===== config.mk =====
export PLATFORM = asap7
export DESIGN_NAME = jtcps2_keysend
export DESIGN_NICKNAME = d
export VERILOG_FILES = /design/src/rtl/jtcps2_keysend_pkg.sv /design/src/rtl/jtcps2_keyinv.sv /design/src/rtl/jtcps2_keysend.sv
export SDC_FILE = /design/constraint.sdc
export NUM_CORES = 1
export LEC_CHECK = 0
export BUFFER_PORTS_ARGS = -buffer_cell BUFx2_ASAP7_75t_R
export CORE_ASPECT_RATIO = 1.4
export CORE_UTILIZATION = 51
export CORNER = TC
export DETAILED_ROUTE_END_ITERATION = 7
export GPL_TIMING_DRIVEN = 0
export PLACE_DENSITY = 0.79
export SLEW_MARGIN = 25
export SYNTH_ARGS = -nofsm -noshare
export SYNTH_HDL_FRONTEND = slang
export SYNTH_SLANG_ARGS = --single-unit

===== constraint.sdc =====
# times in ps, capacitances in fF
create_clock -name clk -period 1150 [get_ports clk]
set_input_delay 172.5 -clock clk [delete_from_list [all_inputs] [get_ports clk]]
set_output_delay 172.5 -clock clk [all_outputs]
set_load 0.5 [all_outputs]

===== src/rtl/jtcps2_keysend_pkg.sv =====
// Shared constants and helpers for the CPS2 key-byte transmitter: stream geometry,
// signature constants and the cfg-word to raw-bit placement used by the inverse scramble.
package jtcps2_keysend_pkg;

    localparam int KEY_BYTES = 20;
    localparam int RAW_W     = 160;
    localparam int CFG_WORDS = 10;

    localparam logic [7:0]  SUM_MASK = 8'hCF;
    localparam logic [11:0] SUM_XOR  = 12'h065;

    typedef logic [RAW_W-1:0] raw_t;

    typedef struct packed {
        logic [15:0] addr_rng;
        logic [63:0] key;
    } key_cfg_t;

    // Raw block that receives cfg word j (words 6/7 and 8/9 are swapped).
    function automatic int block_of(input int j);
        case (j)
            6:       return 7;
            7:       return 6;
            8:       return 9;
            9:       return 8;
            default: return j;
        endcase
    endfunction

    // Raw bit index for bit p of cfg word j, wrapping modulo the image width.
    function automatic int raw_index(input int j, input int p);
        int b;
        int idx;
        b = 16 * block_of(j);
        if (p >= 10)
            idx = b + 25 - p;
        else if (p >= 2)
            idx = b + 9 - p;
        else
            idx = b - 7 - p;
        return (idx + RAW_W) % RAW_W;
    endfunction

    // One step of the loader's running signature.
    function automatic logic [11:0] sum_step(input logic [11:0] s, input logic [7:0] d);
        logic [11:0] t;
        t = ((d & SUM_MASK) != 8'h00) ? (s ^ SUM_XOR) : s;
        return t + {{4{d[7]}}, d};
    endfunction

endpackage


===== src/rtl/jtcps2_keyinv.sv =====
// Combinational inverse of the loader's bit scramble: rebuilds the 160-bit raw key
// image from the decoded key and the address-range word.
module jtcps2_keyinv
    import jtcps2_keysend_pkg::*;
(
    input  logic [15:0] addr_rng,
    input  logic [63:0] key,
    output raw_t        raw
);

    logic [RAW_W-1:0] cfg;

    assign cfg = {addr_rng, 80'd0, key};

    // Every raw bit is reached by exactly one (word, bit) pair, so this is a pure permutation.
    generate
        for (genvar gi = 0; gi < CFG_WORDS; gi++) begin : g_word
            for (genvar gb = 0; gb < 16; gb++) begin : g_bit
                localparam int IDX = raw_index(gi, gb);
                assign raw[IDX] = cfg[144 - 16*gi + gb];
            end
        end
    endgenerate

endmodule


===== src/rtl/jtcps2_keysend.sv =====
// CPS2 key-byte transmitter: latches key/addr_rng on start, rebuilds the raw image and
// sends it LSB byte first on a dout/dout_we strobe while tracking the loader signature.
module jtcps2_keysend
    import jtcps2_keysend_pkg::*;
#(
    parameter int WE_HIGH = 2,
    parameter int WE_LOW  = 2
) (
    input  logic        clk,
    input  logic        rst,
    input  logic        start,
    input  logic [63:0] key,
    input  logic [15:0] addr_rng,
    output logic [7:0]  dout,
    output logic        dout_we,
    output logic        busy,
    output logic        done,
    output logic [11:0] sum
);

    localparam logic [2:0] ST_IDLE = 3'd0;
    localparam logic [2:0] ST_LOAD = 3'd1;
    localparam logic [2:0] ST_HIGH = 3'd2;
    localparam logic [2:0] ST_LOW  = 3'd3;
    localparam logic [2:0] ST_DONE = 3'd4;

    localparam int PH_MAX = (WE_HIGH > WE_LOW) ? WE_HIGH : WE_LOW;
    localparam int PH_W   = (PH_MAX > 1) ? $clog2(PH_MAX) : 1;

    logic [2:0]      state_reg;
    logic [PH_W-1:0] phase_reg;
    logic [4:0]      byte_cnt_reg;
    raw_t            shift_reg;
    key_cfg_t        cfg_reg;
    logic [7:0]      dout_reg;
    logic [11:0]     sum_reg;
    raw_t            raw;
    logic [7:0]      byte_next;

    jtcps2_keyinv u_keyinv (
        .addr_rng (cfg_reg.addr_rng),
        .key      (cfg_reg.key),
        .raw      (raw)
    );

    // Byte 0 comes straight from the freshly built image; later bytes from the shifter.
    assign byte_next = (state_reg == ST_LOAD) ? raw[7:0] : shift_reg[7:0];

    always_ff @(posedge clk) begin
        if (rst) begin
            state_reg    <= ST_IDLE;
            phase_reg    <= '0;
            byte_cnt_reg <= '0;
            shift_reg    <= '0;
            cfg_reg      <= '0;
            dout_reg     <= '0;
            sum_reg      <= '0;
        end else begin
            case (state_reg)
                ST_IDLE: begin
                    if (start) begin
                        cfg_reg.addr_rng <= addr_rng;
                        cfg_reg.key      <= key;
                        sum_reg          <= '0;
                        state_reg        <= ST_LOAD;
                    end
                end
                ST_LOAD: begin
                    shift_reg    <= raw >> 8;
                    dout_reg     <= byte_next;
                    sum_reg      <= sum_step(sum_reg, byte_next);
                    byte_cnt_reg <= '0;
                    phase_reg    <= '0;
                    state_reg    <= ST_HIGH;
                end
                ST_HIGH: begin
                    if (phase_reg == PH_W'(WE_HIGH - 1)) begin
                        phase_reg <= '0;
                        state_reg <= ST_LOW;
                    end else begin
                        phase_reg <= phase_reg + 1'b1;
                    end
                end
                ST_LOW: begin
                    if (phase_reg == PH_W'(WE_LOW - 1)) begin
                        phase_reg <= '0;
                        if (byte_cnt_reg == 5'(KEY_BYTES - 1)) begin
                            state_reg <= ST_DONE;
                        end else begin
                            shift_reg    <= shift_reg >> 8;
                            dout_reg     <= byte_next;
                            sum_reg      <= sum_step(sum_reg, byte_next);
                            byte_cnt_reg <= byte_cnt_reg + 5'd1;
                            state_reg    <= ST_HIGH;
                        end
                    end else begin
                        phase_reg <= phase_reg + 1'b1;
                    end
                end
                ST_DONE: state_reg <= ST_IDLE;
                default: state_reg <= ST_IDLE;
            endcase
        end
    end

    assign dout    = dout_reg;
    assign dout_we = (state_reg == ST_HIGH);
    assign busy    = (state_reg == ST_LOAD) || (state_reg == ST_HIGH) || (state_reg == ST_LOW);
    assign done    = (state_reg == ST_DONE);
    assign sum     = sum_reg;

endmodule


# Word level (Yosys, flattened, before mapping)
# Index checks and enable logic that the tools add are counted.
dict set report totals {
  regBits 269
  inputBits 83
  out_inout_bits 23
}
dict set report classes {
  n_addsub 3
  n_eq_ne 9
  n_mux 22
  n_bitwise 1
  n_reduce_logical 12
}
# operator n
set op_table {}
lappend op_table {{$mux W160} 2}
lappend op_table {{$pmux W160 S2} 1}
lappend op_table {{$mux W12} 3}
lappend op_table {{$pmux W12 S3} 1}
lappend op_table {{$mux W8} 3}
lappend op_table {{$pmux W8 S2} 1}
lappend op_table {{$add A12 B12 Y12} 1}
lappend op_table {{$mux W3} 4}
lappend op_table {{$pmux W3 S4} 1}
lappend op_table {{$mux W5} 2}
lappend op_table {{$pmux W5 S2} 1}
lappend op_table {{$reduce_bool A8 Y1} 1}
lappend op_table {{$mux W7} 1}
lappend op_table {{$eq A3 B2 Y1 const B} 2}
lappend op_table {{$ne A2 B2 Y1 const B} 3}
lappend op_table {{$reduce_and A3 Y1} 2}
lappend op_table {{$add A5 B1 Y5 const B} 1}
lappend op_table {{$eq A5 B5 Y1 const B} 1}
lappend op_table {{$not A4 Y4} 1}
lappend op_table {{$reduce_and A4 Y1} 1}
lappend op_table {{$reduce_bool A2 Y1} 2}
lappend op_table {{$eq A3 B1 Y1 const B} 1}
lappend op_table {{$eq A3 B3 Y1 const B} 1}
lappend op_table {{$logic_not A3 Y1} 1}
lappend op_table {{other kinds (8)} 9}

# Logic depth before layout (Yosys ltp)
# Gate-level depths: netlist (run 1).
dict set report logic_depth {
  ltp_word 8
  mapped_depth 16
}

# By module
# A second synthesis (run 1) with hierarchy kept.
dict set report unflattened {
  cells_unflattened 1509
  hier_area_um2 200.942
}
# module instances cells_each area_each_um2 seq_area_each_um2
set by_module_without_submodules {}
lappend by_module_without_submodules {jtcps2_keysend 1 1348 189.234 76.108}
lappend by_module_without_submodules {jtcps2_keyinv 1 161 11.708 0.000}

# Worst setup path after synthesis (run 1)
# OpenSTA, ideal clock, no wires.
dict set report synth_timing {
  kind {register to register}
  startpoint {reg state_reg[0]}
  endpoint {reg sum_reg[9], in the netlist sum[9]}
  setup_time_ps 20.3
  t_arrival_ps 474.1
  required_ps 1129.7
  slack_ps 655.7
  stages_incl_launch_ff 15
  n_path_buf 3
  period_less_slack_ps 494.3
  cell_sequence {DFFHQNx1 -> BUFx2 -> BUFx2 -> OA21x2 -> AOI21x1 -> AND2x2 -> FAx1 -> INVx1 -> AO22x1 -> AOI211x1 -> OR3x1 -> BUFx6f -> AND5x1 -> OR2x2 -> AO221x2}
}
dict set report synth_via {
  elab_chain_cells 8
  elab_cells_between_ends 15
  cone_classes {add/sub (1); eq/ne (5); mux (5); reduce/logical (4)}
}
# item line_no
set synth_lines {}
lappend synth_lines {{start, declared} jtcps2_keysend.sv:30} ;# logic [2:0] state_reg;
lappend synth_lines {{start signal, assigned} jtcps2_keysend.sv:51} ;# state_reg <= ST_IDLE;
lappend synth_lines {{start signal, assigned} jtcps2_keysend.sv:65} ;# state_reg <= ST_LOAD;
lappend synth_lines {{start signal, assigned} jtcps2_keysend.sv:74} ;# state_reg <= ST_HIGH;
lappend synth_lines {{$eq A3 B1 Y1} {jtcps2_keysend.sv:47, jtcps2_keysend.sv:59}}
lappend synth_lines {{$mux W8} jtcps2_keysend.sv:47} ;# assign byte_next = (state_reg == ST_LOAD) ? raw[7:0] : shift_reg[7:0];
lappend synth_lines {{$reduce_bool A8 Y1} jtcps2_keysend_pkg.sv:47} ;# t = ((d & SUM_MASK) != 8'h00) ? (s ^ SUM_XOR) : s;
lappend synth_lines {{$mux W7} jtcps2_keysend_pkg.sv:47}
lappend synth_lines {{$add A12 B12 Y12} jtcps2_keysend_pkg.sv:48} ;# return t + {{4{d[7]}}, d};
lappend synth_lines {{$mux W12} jtcps2_keysend.sv:87} ;# if (byte_cnt_reg == 5'(KEY_BYTES - 1)) begin
lappend synth_lines {{$mux W12} jtcps2_keysend.sv:85} ;# if (phase_reg == PH_W'(WE_LOW - 1)) begin
lappend synth_lines {{$pmux W12 S3} jtcps2_keysend.sv:59} ;# case (state_reg)
lappend synth_lines {{end signal, assigned} jtcps2_keysend.sv:71} ;# sum_reg <= sum_step(sum_reg, byte_next);
lappend synth_lines {{end signal, assigned} jtcps2_keysend.sv:92} ;# sum_reg <= sum_step(sum_reg, byte_next);
lappend synth_lines {{end, declared} jtcps2_keysend.sv:36} ;# logic [11:0] sum_reg;
# Parallel ways exist; a longest one is shown, timed or not. The select of a mux whose other input is x is not followed.
# A chain may end at the register's enable or synchronous reset.

# Final worst setup path (run 1)
# Same ends and word-level chain as after synthesis.

==> run summary, run 1 <==
Outcome -> finished clean
Syn nets -> 1169
Clk buf depth -> 3
Clock tree sinks -> 261
Synth async-reset ratio -> 0%
Layout cell share with drive strength beyond 1 -> 44.4%
Vias in the first global route -> 10.4k
Height of the die -> 23.4 um
H-tree levels -> 1
FMAX -> 1.87 GHz
First-pass GRT wire length -> 5170 um
Top cells by area, synth -> DFFHQNx1 46%, OA211x2 11%, OAI22x1 8.0%
Worst path slowest cell -> DFFHQNx1
Final Non-Filler Cells -> 1396
FP Rows -> 78
Routed len/inst -> 2.36 um
Top sig layer -> M5
Slew Viols, Final -> 0
Synth Register Bits -> 261
Yosys Warn Count -> 1
Min-Delay Path Class -> flip-flop to flip-flop
Hold depth -> 1
Post-synth design cell area -> 166 sq um
Pre-CTS WS -> 614 ps
Post_cts resized -> 0
Hold Crit Endpoint -> shift_reg[16]
Detail Placement HPWL -> 2500 um
Worst setup EP type -> flip-flop
Commonest cells in the netlist -> 261 x DFFHQNx1, 161 x OA211x2, 102 x NAND2x1
Final worst path period need -> 536 ps
ANT cells -> 0
Post-synth cell types -> 39
M3 Wirelength -> 1750 um
Crit path max-delay family -> compound AO/OA/AOI/OAI gates
Worst slew pin tran -> 108 ps
R2r setup slk -> 614 ps
CTS buffer count -> 28
Slew HR -> 66.4%
CP Class -> flip-flop to flip-flop
Max stage delay on crit path -> 63 ps
Worst path buffer plus inverter count -> 4
Maximum VDD drop -> 1.06 mV
Setup violators final -> 0
PortBufs -> 105
Utilization after layout -> 58.2%
Synth area leader -> DFFHQNx1
Sequence of cells on the critical path -> BUFx2 > BUFx2 > OA21x2 > AOI21x1 > AND2x2 > FAx1 > INVx1 > AO22x1 > AOI211x1 > OR3x1 > BUFx6f > AND5x1 > OR2x2 > AO221x2
Register clock-pin slew on the reported worst setup and hold paths -> 17 ps
Setup bufs post-CTS -> 0
Drt first pass iters -> 4
Core area -> 320 sq um
RSZ-0062 raised after global routing -> no
M2 Routed Length -> 1210 um
Register-to-Register Path Depth -> 14
Tot GR Track Use -> 9.78%
Final Hold Fails -> 0
Leakage Power -> 155 nW
Critical path arrival -> 624 ps
Worst r2r src -> state_reg[0]
Setup tns final -> 0 ps
ANT nets after route -> 0
Crit path launch type -> flip-flop
Most frequent cell after synthesis -> DFFHQNx1
Skew final -> 7.64 ps
Root buffer cell -> BUFx4
Largest net degree at the start of global routing -> 15
Max Cap Violations -> 0
Final setup margin -> 614 ps
Top Ports -> 106
Placed Instance Area -> 178 sq um
Final total power -> 0.727 mW
Post-route cell area -> 186 sq um
Top FF cell, synth -> DFFHQNx1
Final period utilization -> 46.6%
Routed WL -> 3290 um
Routed wl M4 -> 239 um
Gpl congestion -> 0.576
R2r endpoint -> sum[9]
Die Area -> 403 sq um
Final global-route overflow total -> 0
Critical path peak fanout -> 10
Top cell by count, worst path -> BUFx2
Mean Syn Cell Area -> 0.153 sq um
Clock latency on the worst-skew pair -> 102 ps
DR DRC count -> 0
Max reg flops -> 152
Yosys top cell area share -> 45.8%
Via-to-Cell Ratio -> 7.74
# hold bufs at CTS -> 0
Power per cell area -> 3910 nW/um^2
CTS tree -> done
Initial drt markers -> 296
Layout area overhead -> 11.9%
Worst EP required -> 1239 ps
Initial Utilization -> 52.0%
Filler cell count in the final layout -> 1560
Hold_ws -> 48.9 ps
Sequential cell area fraction in the yosys report -> 45.8%
Syn Inst Count -> 1085
Layout Nets -> 1304
Via count -> 10.8k
Die Wd -> 17.3 um
Inst Count DP -> 1346
Hold path start -> shift_reg[24]
[metal layers]
layer  vias to the layer above  GRT usage [%]
M3                         483           21.9
M2                        5966           21.0
M5                           0           2.31
M7                           -              0
M1                        4257              -
M6                           0              0
M4                          93           1.95
[placed cells by master, fill, tap and decap left out, types with 18 or more instances in the layout]
cell / netlist / final
OAI22x1: 91 / 91
OA211x2: 161 / 161
DFFHQNx1: 261 / 261
NAND2x1: 102 / 102
BUFx2: 97 / 213
AOI211x1: 67 / 67
AO21x1: 18 / 18
OR2x2: 76 / 76
INVx1: 34 / 34
AOI21x1: 18 / 18
BUFx8: 0 / 25
OR3x1: 22 / 22
OA21x2: 21 / 21
AND3x1: 18 / 18
[worst max-delay path by stage]
stage,startpoint,endpoint,slack [ps],cells after the start
finish,state_reg[0],sum[9],614,14
global route,state_reg[0],sum[9],593,14
CTS,state_reg[0],sum[9],615,14
detailed placement,state_reg[0],sum[9],614,14
global placement,state_reg[0],sum[9],619,14
floorplan,state_reg[0],sum[9],656,14
[kinds of logic (layout without fill, tap and decap cells)]
| group | Yosys count | after routing | synth area share (%) |
|---|---|---|---|
| buf+inv | 137 | 292 | 5.78 |
| flops | 261 | 261 | 45.8 |
| xor+xnor | 8 | 8 | 0.772 |
| simple gates | 270 | 270 | 14.7 |
| fa+ha+maj | 1 | 1 | 0.123 |
| compound gates | 408 | 408 | 32.8 |
[power by group]
part / internal (mW) / leakage [nW] / switching [mW]
Sequential: 0.310 / 58.0 / 0.0179
Combinational: 0.0894 / 86.3 / 0.0945
Clock: 0.123 / 10.2 / 0.0921
Total: 0.522 / 155 / 0.205
[area by class of cell]
| class | instances | area, sq um | share of cell area [%] |
|---|---|---|---|
| buffer | 103 | 8.12 | 4.37 |
| clock buffer | 49 | 7.55 | 4.06 |
| clock inverter | 1 | 0.0729 | 0.0392 |
| inverter | 34 | 1.49 | 0.800 |
| multi-input combinational | 687 | 80.4 | 43.2 |
| sequential | 261 | 76.1 | 40.9 |
| tap | 156 | 4.55 | 2.45 |
| timing repair buffer | 105 | 7.65 | 4.12 |
[worst register-to-register path, stage by stage, from the launching register on]
cell and delay, ps:
DFFHQNx1 63, BUFx2 41, BUFx2 43, OA21x2 31, AOI21x1 17, AND2x2 32, FAx1 54, INVx1 28
AO22x1 39, AOI211x1 28, OR3x1 25, BUFx6f 22, AND5x1 48, OR2x2 25, AO221x2 30
No activity file was read; power rests on OpenSTA's default activity.
==> run 2, diff against run 1 <==
- PLACE_DENSITY: 0.79 -> 0.81
- clock period: 1150 -> 454 ps (I/O delays scaled with it)
==> run summary, run 2 (synthesized netlist as in run 1, its figures left out) <==
Root buffer cell -> BUFx4 (unchanged)
Setup violators final -> 0 (unchanged)
Final worst path period need -> 450 ps (was 536 ps)
Outcome -> finished clean (unchanged)
Via-to-Cell Ratio -> 7.59 (was 7.74)
CTS buffer count -> 29 (was 28)
Sw power -> 0.531 mW (was 0.205 mW)
Sequence of cells on the critical path -> BUFx6f > BUFx12f > OA21x2 > AOI21x1 > AND2x2 > FAx1 > INVx1 > NAND2x1 > OR3x1 > OA221x2 > AO21x1 > AO211x2 > OA211x2 > OR2x2 > OA21x2 (was BUFx2 > BUFx2 > OA21x2 > AOI21x1 > AND2x2 > FAx1 > INVx1 > AO22x1 > AOI211x1 > OR3x1 > BUFx6f > AND5x1 > OR2x2 > AO221x2)
Clock tree sinks -> 261 (unchanged)
Skew final -> 9.12 ps (was 7.64 ps)
DR DRC count -> 0 (unchanged)
Critical path peak fanout -> 10 (unchanged)
Max reg flops -> 152 (unchanged)
Detail Placement HPWL -> 2510 um (was 2500 um)
Leakage Power -> 163 nW (was 155 nW)
Worst setup EP type -> flip-flop (unchanged)
Register clock-pin slew on the reported worst setup and hold paths -> 18 ps (was 17 ps)
Clock power share -> 29.1% (was 29.6%)
Slew HR -> 65.1% (was 66.4%)
Core area -> 320 sq um (unchanged)
Slew Viols, Final -> 0 (unchanged)
Vias in the first global route -> 10.8k (was 10.4k)
Crit path launch type -> flip-flop (unchanged)
Largest net degree at the start of global routing -> 16 (was 15)
Register-to-Register Path Depth -> 15 (was 14)
Hold depth -> 3 (was 1)
CTS tree -> done (unchanged)
Hold path start -> key[56] (was shift_reg[24])
Most frequent cells in the layout -> 289 x BUFx2, 261 x DFFHQNx1, 161 x OA211x2 (was 261 x DFFHQNx1, 213 x BUFx2, 161 x OA211x2)
Max Cap Violations -> 0 (unchanged)
Final Hold Fails -> 0 (unchanged)
PortBufs -> 105 (unchanged)
Worst r2r src -> state_reg[0] (unchanged)
Commonest non-fill, non-tap cell in the layout -> BUFx2 (was DFFHQNx1)
Internal Power -> 1.33 mW (was 0.522 mW)
Worst slew pin tran -> 112 ps (was 108 ps)
H-tree levels -> 1 (unchanged)
Tot GR Track Use -> 10.1% (was 9.78%)
Final setup margin -> 4.03 ps (was 614 ps)
Via count -> 11.3k (was 10.8k)
Crit path max-delay family -> compound AO/OA/AOI/OAI gates (unchanged)
Setup tns final -> 0 ps (unchanged)
Height of the die -> 23.4 um (unchanged)
Critical path arrival -> 548 ps (was 624 ps)
Top Ports -> 106 (unchanged)
Logic pwr share -> 26.4% (was 25.3%)
ANT nets after route -> 0 (unchanged)
Initial Utilization -> 52.0% (unchanged)
Hold_ws -> 11.7 ps (was 48.9 ps)
Layout Nets -> 1399 (was 1304)
Min-Delay Path Class -> input port to flip-flop (was flip-flop to flip-flop)
Hold Crit Endpoint -> cfg_reg[56] (was shift_reg[16])
Initial drt markers -> 311 (was 296)
Die Area -> 403 sq um (unchanged)
Drt first pass iters -> 4 (unchanged)
Clk buf depth -> 3 (unchanged)
Top cell by count, worst path -> OA21x2 (was BUFx2)
Worst EP required -> 552 ps (was 1239 ps)
Layout cell share with drive strength beyond 1 -> 48.6% (was 44.4%)
Inst Count DP -> 1346 (unchanged)
Gpl congestion -> 0.582 (was 0.576)
Clock latency on the worst-skew pair -> 104 ps (was 102 ps)
Power per cell area -> 9630 nW/um^2 (was 3910 nW/um^2)
Final Non-Filler Cells -> 1493 (was 1396)
FMAX -> 2.22 GHz (was 1.87 GHz)
RSZ-0062 raised after global routing -> yes (was no)
R2r endpoint -> sum[8] (was sum[9])
Worst path slowest cell -> DFFHQNx1 (unchanged)
Switching Share -> 28.5% (was 28.1%)
CP Class -> flip-flop to flip-flop (unchanged)
Max stage delay on crit path -> 65 ps (was 63 ps)
Final global-route overflow total -> 0 (unchanged)
Routed len/inst -> 2.30 um (was 2.36 um)
R2r setup slk -> 4 ps (was 614 ps)
Layout area overhead -> 16.5% (was 11.9%)
Sequential power share -> 44.5% (was 45.0%)
Die Wd -> 17.3 um (unchanged)
First-pass GRT wire length -> 5390 um (was 5170 um)
ANT cells -> 0 (unchanged)
Maximum VDD drop -> 3.46 mV (was 1.06 mV)
FP Rows -> 78 (unchanged)
Routed WL -> 3430 um (was 3290 um)
Worst path buffer plus inverter count -> 3 (was 4)
Pre-CTS WS -> -57.9 ps (was 614 ps)
Final period utilization -> 99.1% (was 46.6%)
run 2: power by group through the flow:
stage	registers (mW)	clock network [mW]	logic [mW]
detailed placement	0.852	0	0.466
finish	0.830	0.542	0.491
global route	0.832	0.565	0.512
floorplan	0.845	0	0.398
global placement	0.852	0	0.462
CTS	0.830	0.544	0.482
run 2: per-stage QoR:
step	area, sq um	utilization [%]	power, mW
6_report	194	60.6	1.86
3_5_place_dp	179	55.9	1.32
4_1_cts	193	60.3	1.86
5_1_grt	194	60.6	1.91
3_3_place_gp	179	55.9	1.31
2_1_floorplan	166	-	1.24
run 2: layer usage:
layer	wire (um)	GRT usage, %
M7	0	0
M6	0	0
M5	93	2.26
M4	277	1.69
M3	1850	23.2
M2	1210	21.6
run 2: how the worst max path moves through the flow:
stage | startpoint | to | slack, ps | depth (start not counted)
4_1_cts | state_reg[1] | sum[8] | 0.5 | 15
6_report | state_reg[0] | sum[8] | 4 | 15
3_3_place_gp | state_reg[1] | sum[8] | -54 | 16
3_5_place_dp | state_reg[1] | sum[8] | -58 | 16
5_1_grt | state_reg[0] | sum[8] | -6 | 15
2_1_floorplan | state_reg[1] | sum[9] | -19 | 15
run 2: timing repair:
action                                 4_1_cts  5_1_grt
setup buffers                                9        7
hold buffers                                78        0
setup endpoints to repair                    9        6
cloned                                       0        1
gates resized for setup                      2        6
pin swaps                                    3        7
endpoints found under the hold margin       78        0
run 2: final cells by class:
| class | count | area, sq um |
|---|---|---|
| clock buffer | 52 | 7.49 |
| timing repair buffer | 199 | 14.7 |
| clock inverter | 1 | 0.117 |
| fill | 1521 | 126 |
| inverter | 34 | 1.49 |
| sequential | 261 | 76.1 |
| multi-input combinational | 688 | 80.8 |
| buffer | 102 | 8.18 |
| tap | 156 | 4.55 |
run 2: worst min-delay path, stage by stage:
cell and delay, ps:
BUFx2 15, BUFx2 17, OA211x2 30
==> run 3, diff against run 2 <==
- ABC_AREA: default -> 1
==> run summary, run 3 <==
Leakage Power -> 163 nW (about the same)
M3 Wirelength -> 1710 um (was 1850 um)
Clock tree sinks -> 261 (unchanged)
Syn nets -> 1382 (was 1169)
First-pass GRT wire length -> 5130 um (was 5390 um)
Switching Share -> 35.0% (was 28.5%)
Detail Placement HPWL -> 2440 um (was 2510 um)
Synth async-reset ratio -> 0% (unchanged)
Height of the die -> 23.4 um (about the same)
Layout area overhead -> 10.7% (was 16.5%)
Yosys Warn Count -> 1 (unchanged)
CTS tree -> done (unchanged)
Commonest non-fill, non-tap cell in the layout -> DFFHQNx1 (was BUFx2)
Root buffer cell -> BUFx8 (was BUFx4)
Syn Inst Count -> 1298 (was 1085)
H-tree levels -> 1 (unchanged)
Clock latency on the worst-skew pair -> 82 ps (was 104 ps)
Layout Nets -> 1507 (was 1399)
Skew final -> 8.14 ps (was 9.12 ps)
CP Class -> flip-flop to flip-flop (unchanged)
Drt first pass iters -> 4 (unchanged)
Final total power -> 2.58 mW (was 1.86 mW)
Initial drt markers -> 248 (was 311)
Post-synth design cell area -> 167 sq um (was 166 sq um)
Worst setup EP type -> flip-flop (unchanged)
Vias in the first global route -> 10.6k (was 10.8k)
DR DRC count -> 0 (unchanged)
Final setup margin -> 17.9 ps (was 4.03 ps)
Gpl congestion -> 0.561 (was 0.582)
Setup tns final -> 0 ps (unchanged)
Post-synth cell types -> 29 (was 39)
Layout cell share with drive strength beyond 1 -> 36.2% (was 48.6%)
ANT cells -> 0 (unchanged)
Worst slew pin tran -> 88.9 ps (was 112 ps)
Crit path from -> state_reg[0] (unchanged)
Synth Register Bits -> 261 (unchanged)
Yosys top cell area share -> 45.5% (was 45.8%)
Final global-route overflow total -> 0 (unchanged)
Final period utilization -> 96.1% (was 99.1%)
Via-to-Cell Ratio -> 7.17 (was 7.59)
Worst EP required -> 518 ps (was 552 ps)
Slew HR -> 72.2% (was 65.1%)
Most frequent cells in the layout -> 261 x DFFHQNx1, 209 x INVx1, 203 x BUFx2 (was 289 x BUFx2, 261 x DFFHQNx1, 161 x OA211x2)
Sequential cell area fraction in the yosys report -> 45.5% (was 45.8%)
Clk buf depth -> 3 (unchanged)
Register-to-Register Path Depth -> 16 (was 15)
Final Hold Fails -> 0 (unchanged)
FP Rows -> 79 (was 78)
Maximum VDD drop -> 4.39 mV (was 3.46 mV)
Hold path start -> rst (was key[56])
Top FF cell, synth -> DFFHQNx1 (unchanged)
Top cells by area, synth -> DFFHQNx1 45%, OA21x2 10%, AO32x1 6.2% (was DFFHQNx1 46%, OA211x2 11%, OAI22x1 8.0%)
Synth area leader -> DFFHQNx1 (unchanged)
PortBufs -> 104 (was 105)
Crit path launch type -> flip-flop (unchanged)
RSZ-0062 raised after global routing -> no (was yes)
Die Wd -> 17.3 um (about the same)
M2 Routed Length -> 1150 um (was 1210 um)
Commonest cells in the netlist -> 261 x DFFHQNx1, 209 x INVx1, 170 x OA21x2 (was 261 x DFFHQNx1, 161 x OA211x2, 102 x NAND2x1)
Top Ports -> 106 (unchanged)
Die Area -> 406 sq um (was 403 sq um)
Max Cap Violations -> 0 (unchanged)
Core area -> 326 sq um (was 320 sq um)
CTS buffer count -> 14 (was 29)
Setup violators final -> 0 (unchanged)
Routed WL -> 3190 um (was 3430 um)
R2r setup slk -> 18 ps (was 4 ps)
Initial Utilization -> 51.3% (was 52.0%)
Worst path slowest cell -> DFFHQNx1 (unchanged)
Critical path peak fanout -> 10 (unchanged)
Most frequent cell after synthesis -> DFFHQNx1 (unchanged)
Logic pwr share -> 42.7% (was 26.4%)
Slew Viols, Final -> 0 (unchanged)
# hold bufs at CTS -> 0 (was 78)
FMAX -> 2.29 GHz (was 2.22 GHz)
Utilization after layout -> 56.8% (was 60.6%)
Routed len/inst -> 2.01 um (was 2.30 um)
Clock power share -> 17.7% (was 29.1%)
Sw power -> 0.901 mW (was 0.531 mW)
Sequential power share -> 39.6% (was 44.5%)
R2r endpoint -> sum[6] (was sum[8])
Pre-CTS WS -> -1.58 ps (was -57.9 ps)
Hold Crit Endpoint -> sum[11] (was cfg_reg[56])
Hold depth -> 2 (was 3)
Register clock-pin slew on the reported worst setup and hold paths -> 20 ps (was 18 ps)
Final worst path period need -> 436 ps (was 450 ps)
Via count -> 11.4k (was 11.3k)
Max stage delay on crit path -> 58 ps (was 65 ps)
Largest net degree at the start of global routing -> 27 (was 16)
Routed wl M4 -> 269 um (was 277 um)
Internal Power -> 1.67 mW (was 1.33 mW)
ANT nets after route -> 0 (unchanged)
Mean Syn Cell Area -> 0.129 sq um (was 0.153 sq um)
Worst r2r src -> state_reg[0] (unchanged)
Min-Delay Path Class -> input port to flip-flop (unchanged)
Sequence of cells on the critical path -> INVx1 > NAND2x2 > BUFx4f > OAI21x1 > OAI21x1 > NAND2x1 > NOR2x2 > AOI21x1 > INVx2 > AOI21x1 > INVx2 > NAND3x1 > OAI21x1 > AND2x2 > OR3x1 > AOI21x1 (was BUFx6f > BUFx12f > OA21x2 > AOI21x1 > AND2x2 > FAx1 > INVx1 > NAND2x1 > OR3x1 > OA221x2 > AO21x1 > AO211x2 > OA211x2 > OR2x2 > OA21x2)
Critical path arrival -> 500 ps (was 548 ps)
Outcome -> finished clean (unchanged)
Power per cell area -> 13900 nW/um^2 (was 9630 nW/um^2)
Tot GR Track Use -> 9.34% (was 10.1%)
Max reg flops -> 152 (unchanged)
==> run 3: cell types whose count changed after synthesis, sizes merged, moves of 86 or more <==
cell,previous run,this run
OA211,161,73
OA21,21,170
AO32,0,89
OAI22,91,0
NOR2,10,96
INV,34,215
==> run 3: how the worst max path moves through the flow <==
| stage | endpoint | slack (ps) | cells after the start |
|---|---|---|---|
| 6_report | sum[6] | 18 | 16 |
| 5_1_grt | sum[6] | 2 | 16 |
| 4_1_cts | sum[6] | 7 | 18 |
| 3_5_place_dp | sum[6] | -2 | 16 |
| 3_3_place_gp | sum[6] | 3 | 16 |
| 2_1_floorplan | sum[6] | 28 | 16 |
==> run 3: timing repair <==
item	CTS	global route
gates resized for setup	0	1
setup buffers	2	3
cloned	0	0
pin swaps	0	4
endpoints found under the setup margin	1	4
==> run 3: kinds of logic after synthesis <==
kind of cell    after synthesis  synth area share [%]
compound gates              464                  29.6
simple gates                247                  13.7
fa+ha+maj                     1                 0.122
xor+xnor                      9                 0.863
flops                       261                  45.5
buf+inv                     316                  10.3
==> run 3: cell type report <==
cell class	count	area (sq um)
Timing Repair Buffer	109	8.02
Fill cell	1657	141
Clock buffer	21	5.12
Buffer	101	7.70
Multi-Input combinational cell	721	74.0
Sequential cell	261	76.1
Tap cell	158	4.61
Clock inverter	1	0.0729
Inverter	215	9.55
==> run 3: power by group through the flow <==
stage / registers [mW] / clock network, mW / logic, mW
after floorplan: 1.04 / 0 / 0.937
after global placement: 1.05 / 0 / 1.07
after detailed placement: 1.05 / 0 / 1.08
after CTS: 1.02 / 0.459 / 1.09
after global routing: 1.03 / 0.477 / 1.15
final: 1.02 / 0.455 / 1.10
==> run 3: metrics by stage <==
step / cell area [sq um] / instances / hold WS (ps)
floorplan: 167 / 1298 / 53.4
global placement: 180 / 1560 / 55.0
detailed placement: 180 / 1560 / 55.4
CTS: 185 / 1584 / 3.00
global route: 185 / 1587 / 0.896
finish: 185 / 1587 / 2.86
==> run 3: worst max-delay path, delay by kind of cell, from the launching register on <==
kind	cells	cell delay, ps
AO/OA/AOI/OAI	6	131
buffers and inverters	4	86
flip-flops	1	58
AND/OR/NAND/NOR	6	139
==> run 3: per-layer routing <==
layer,vias up,track usage [%],share of wire [%]
M1,4577,-,-
M2,6144,20.4,36
M3,588,21.2,53
M4,74,1.61,8.4
M5,0,1.70,2.1
M6,0,0,0
M7,-,0,0
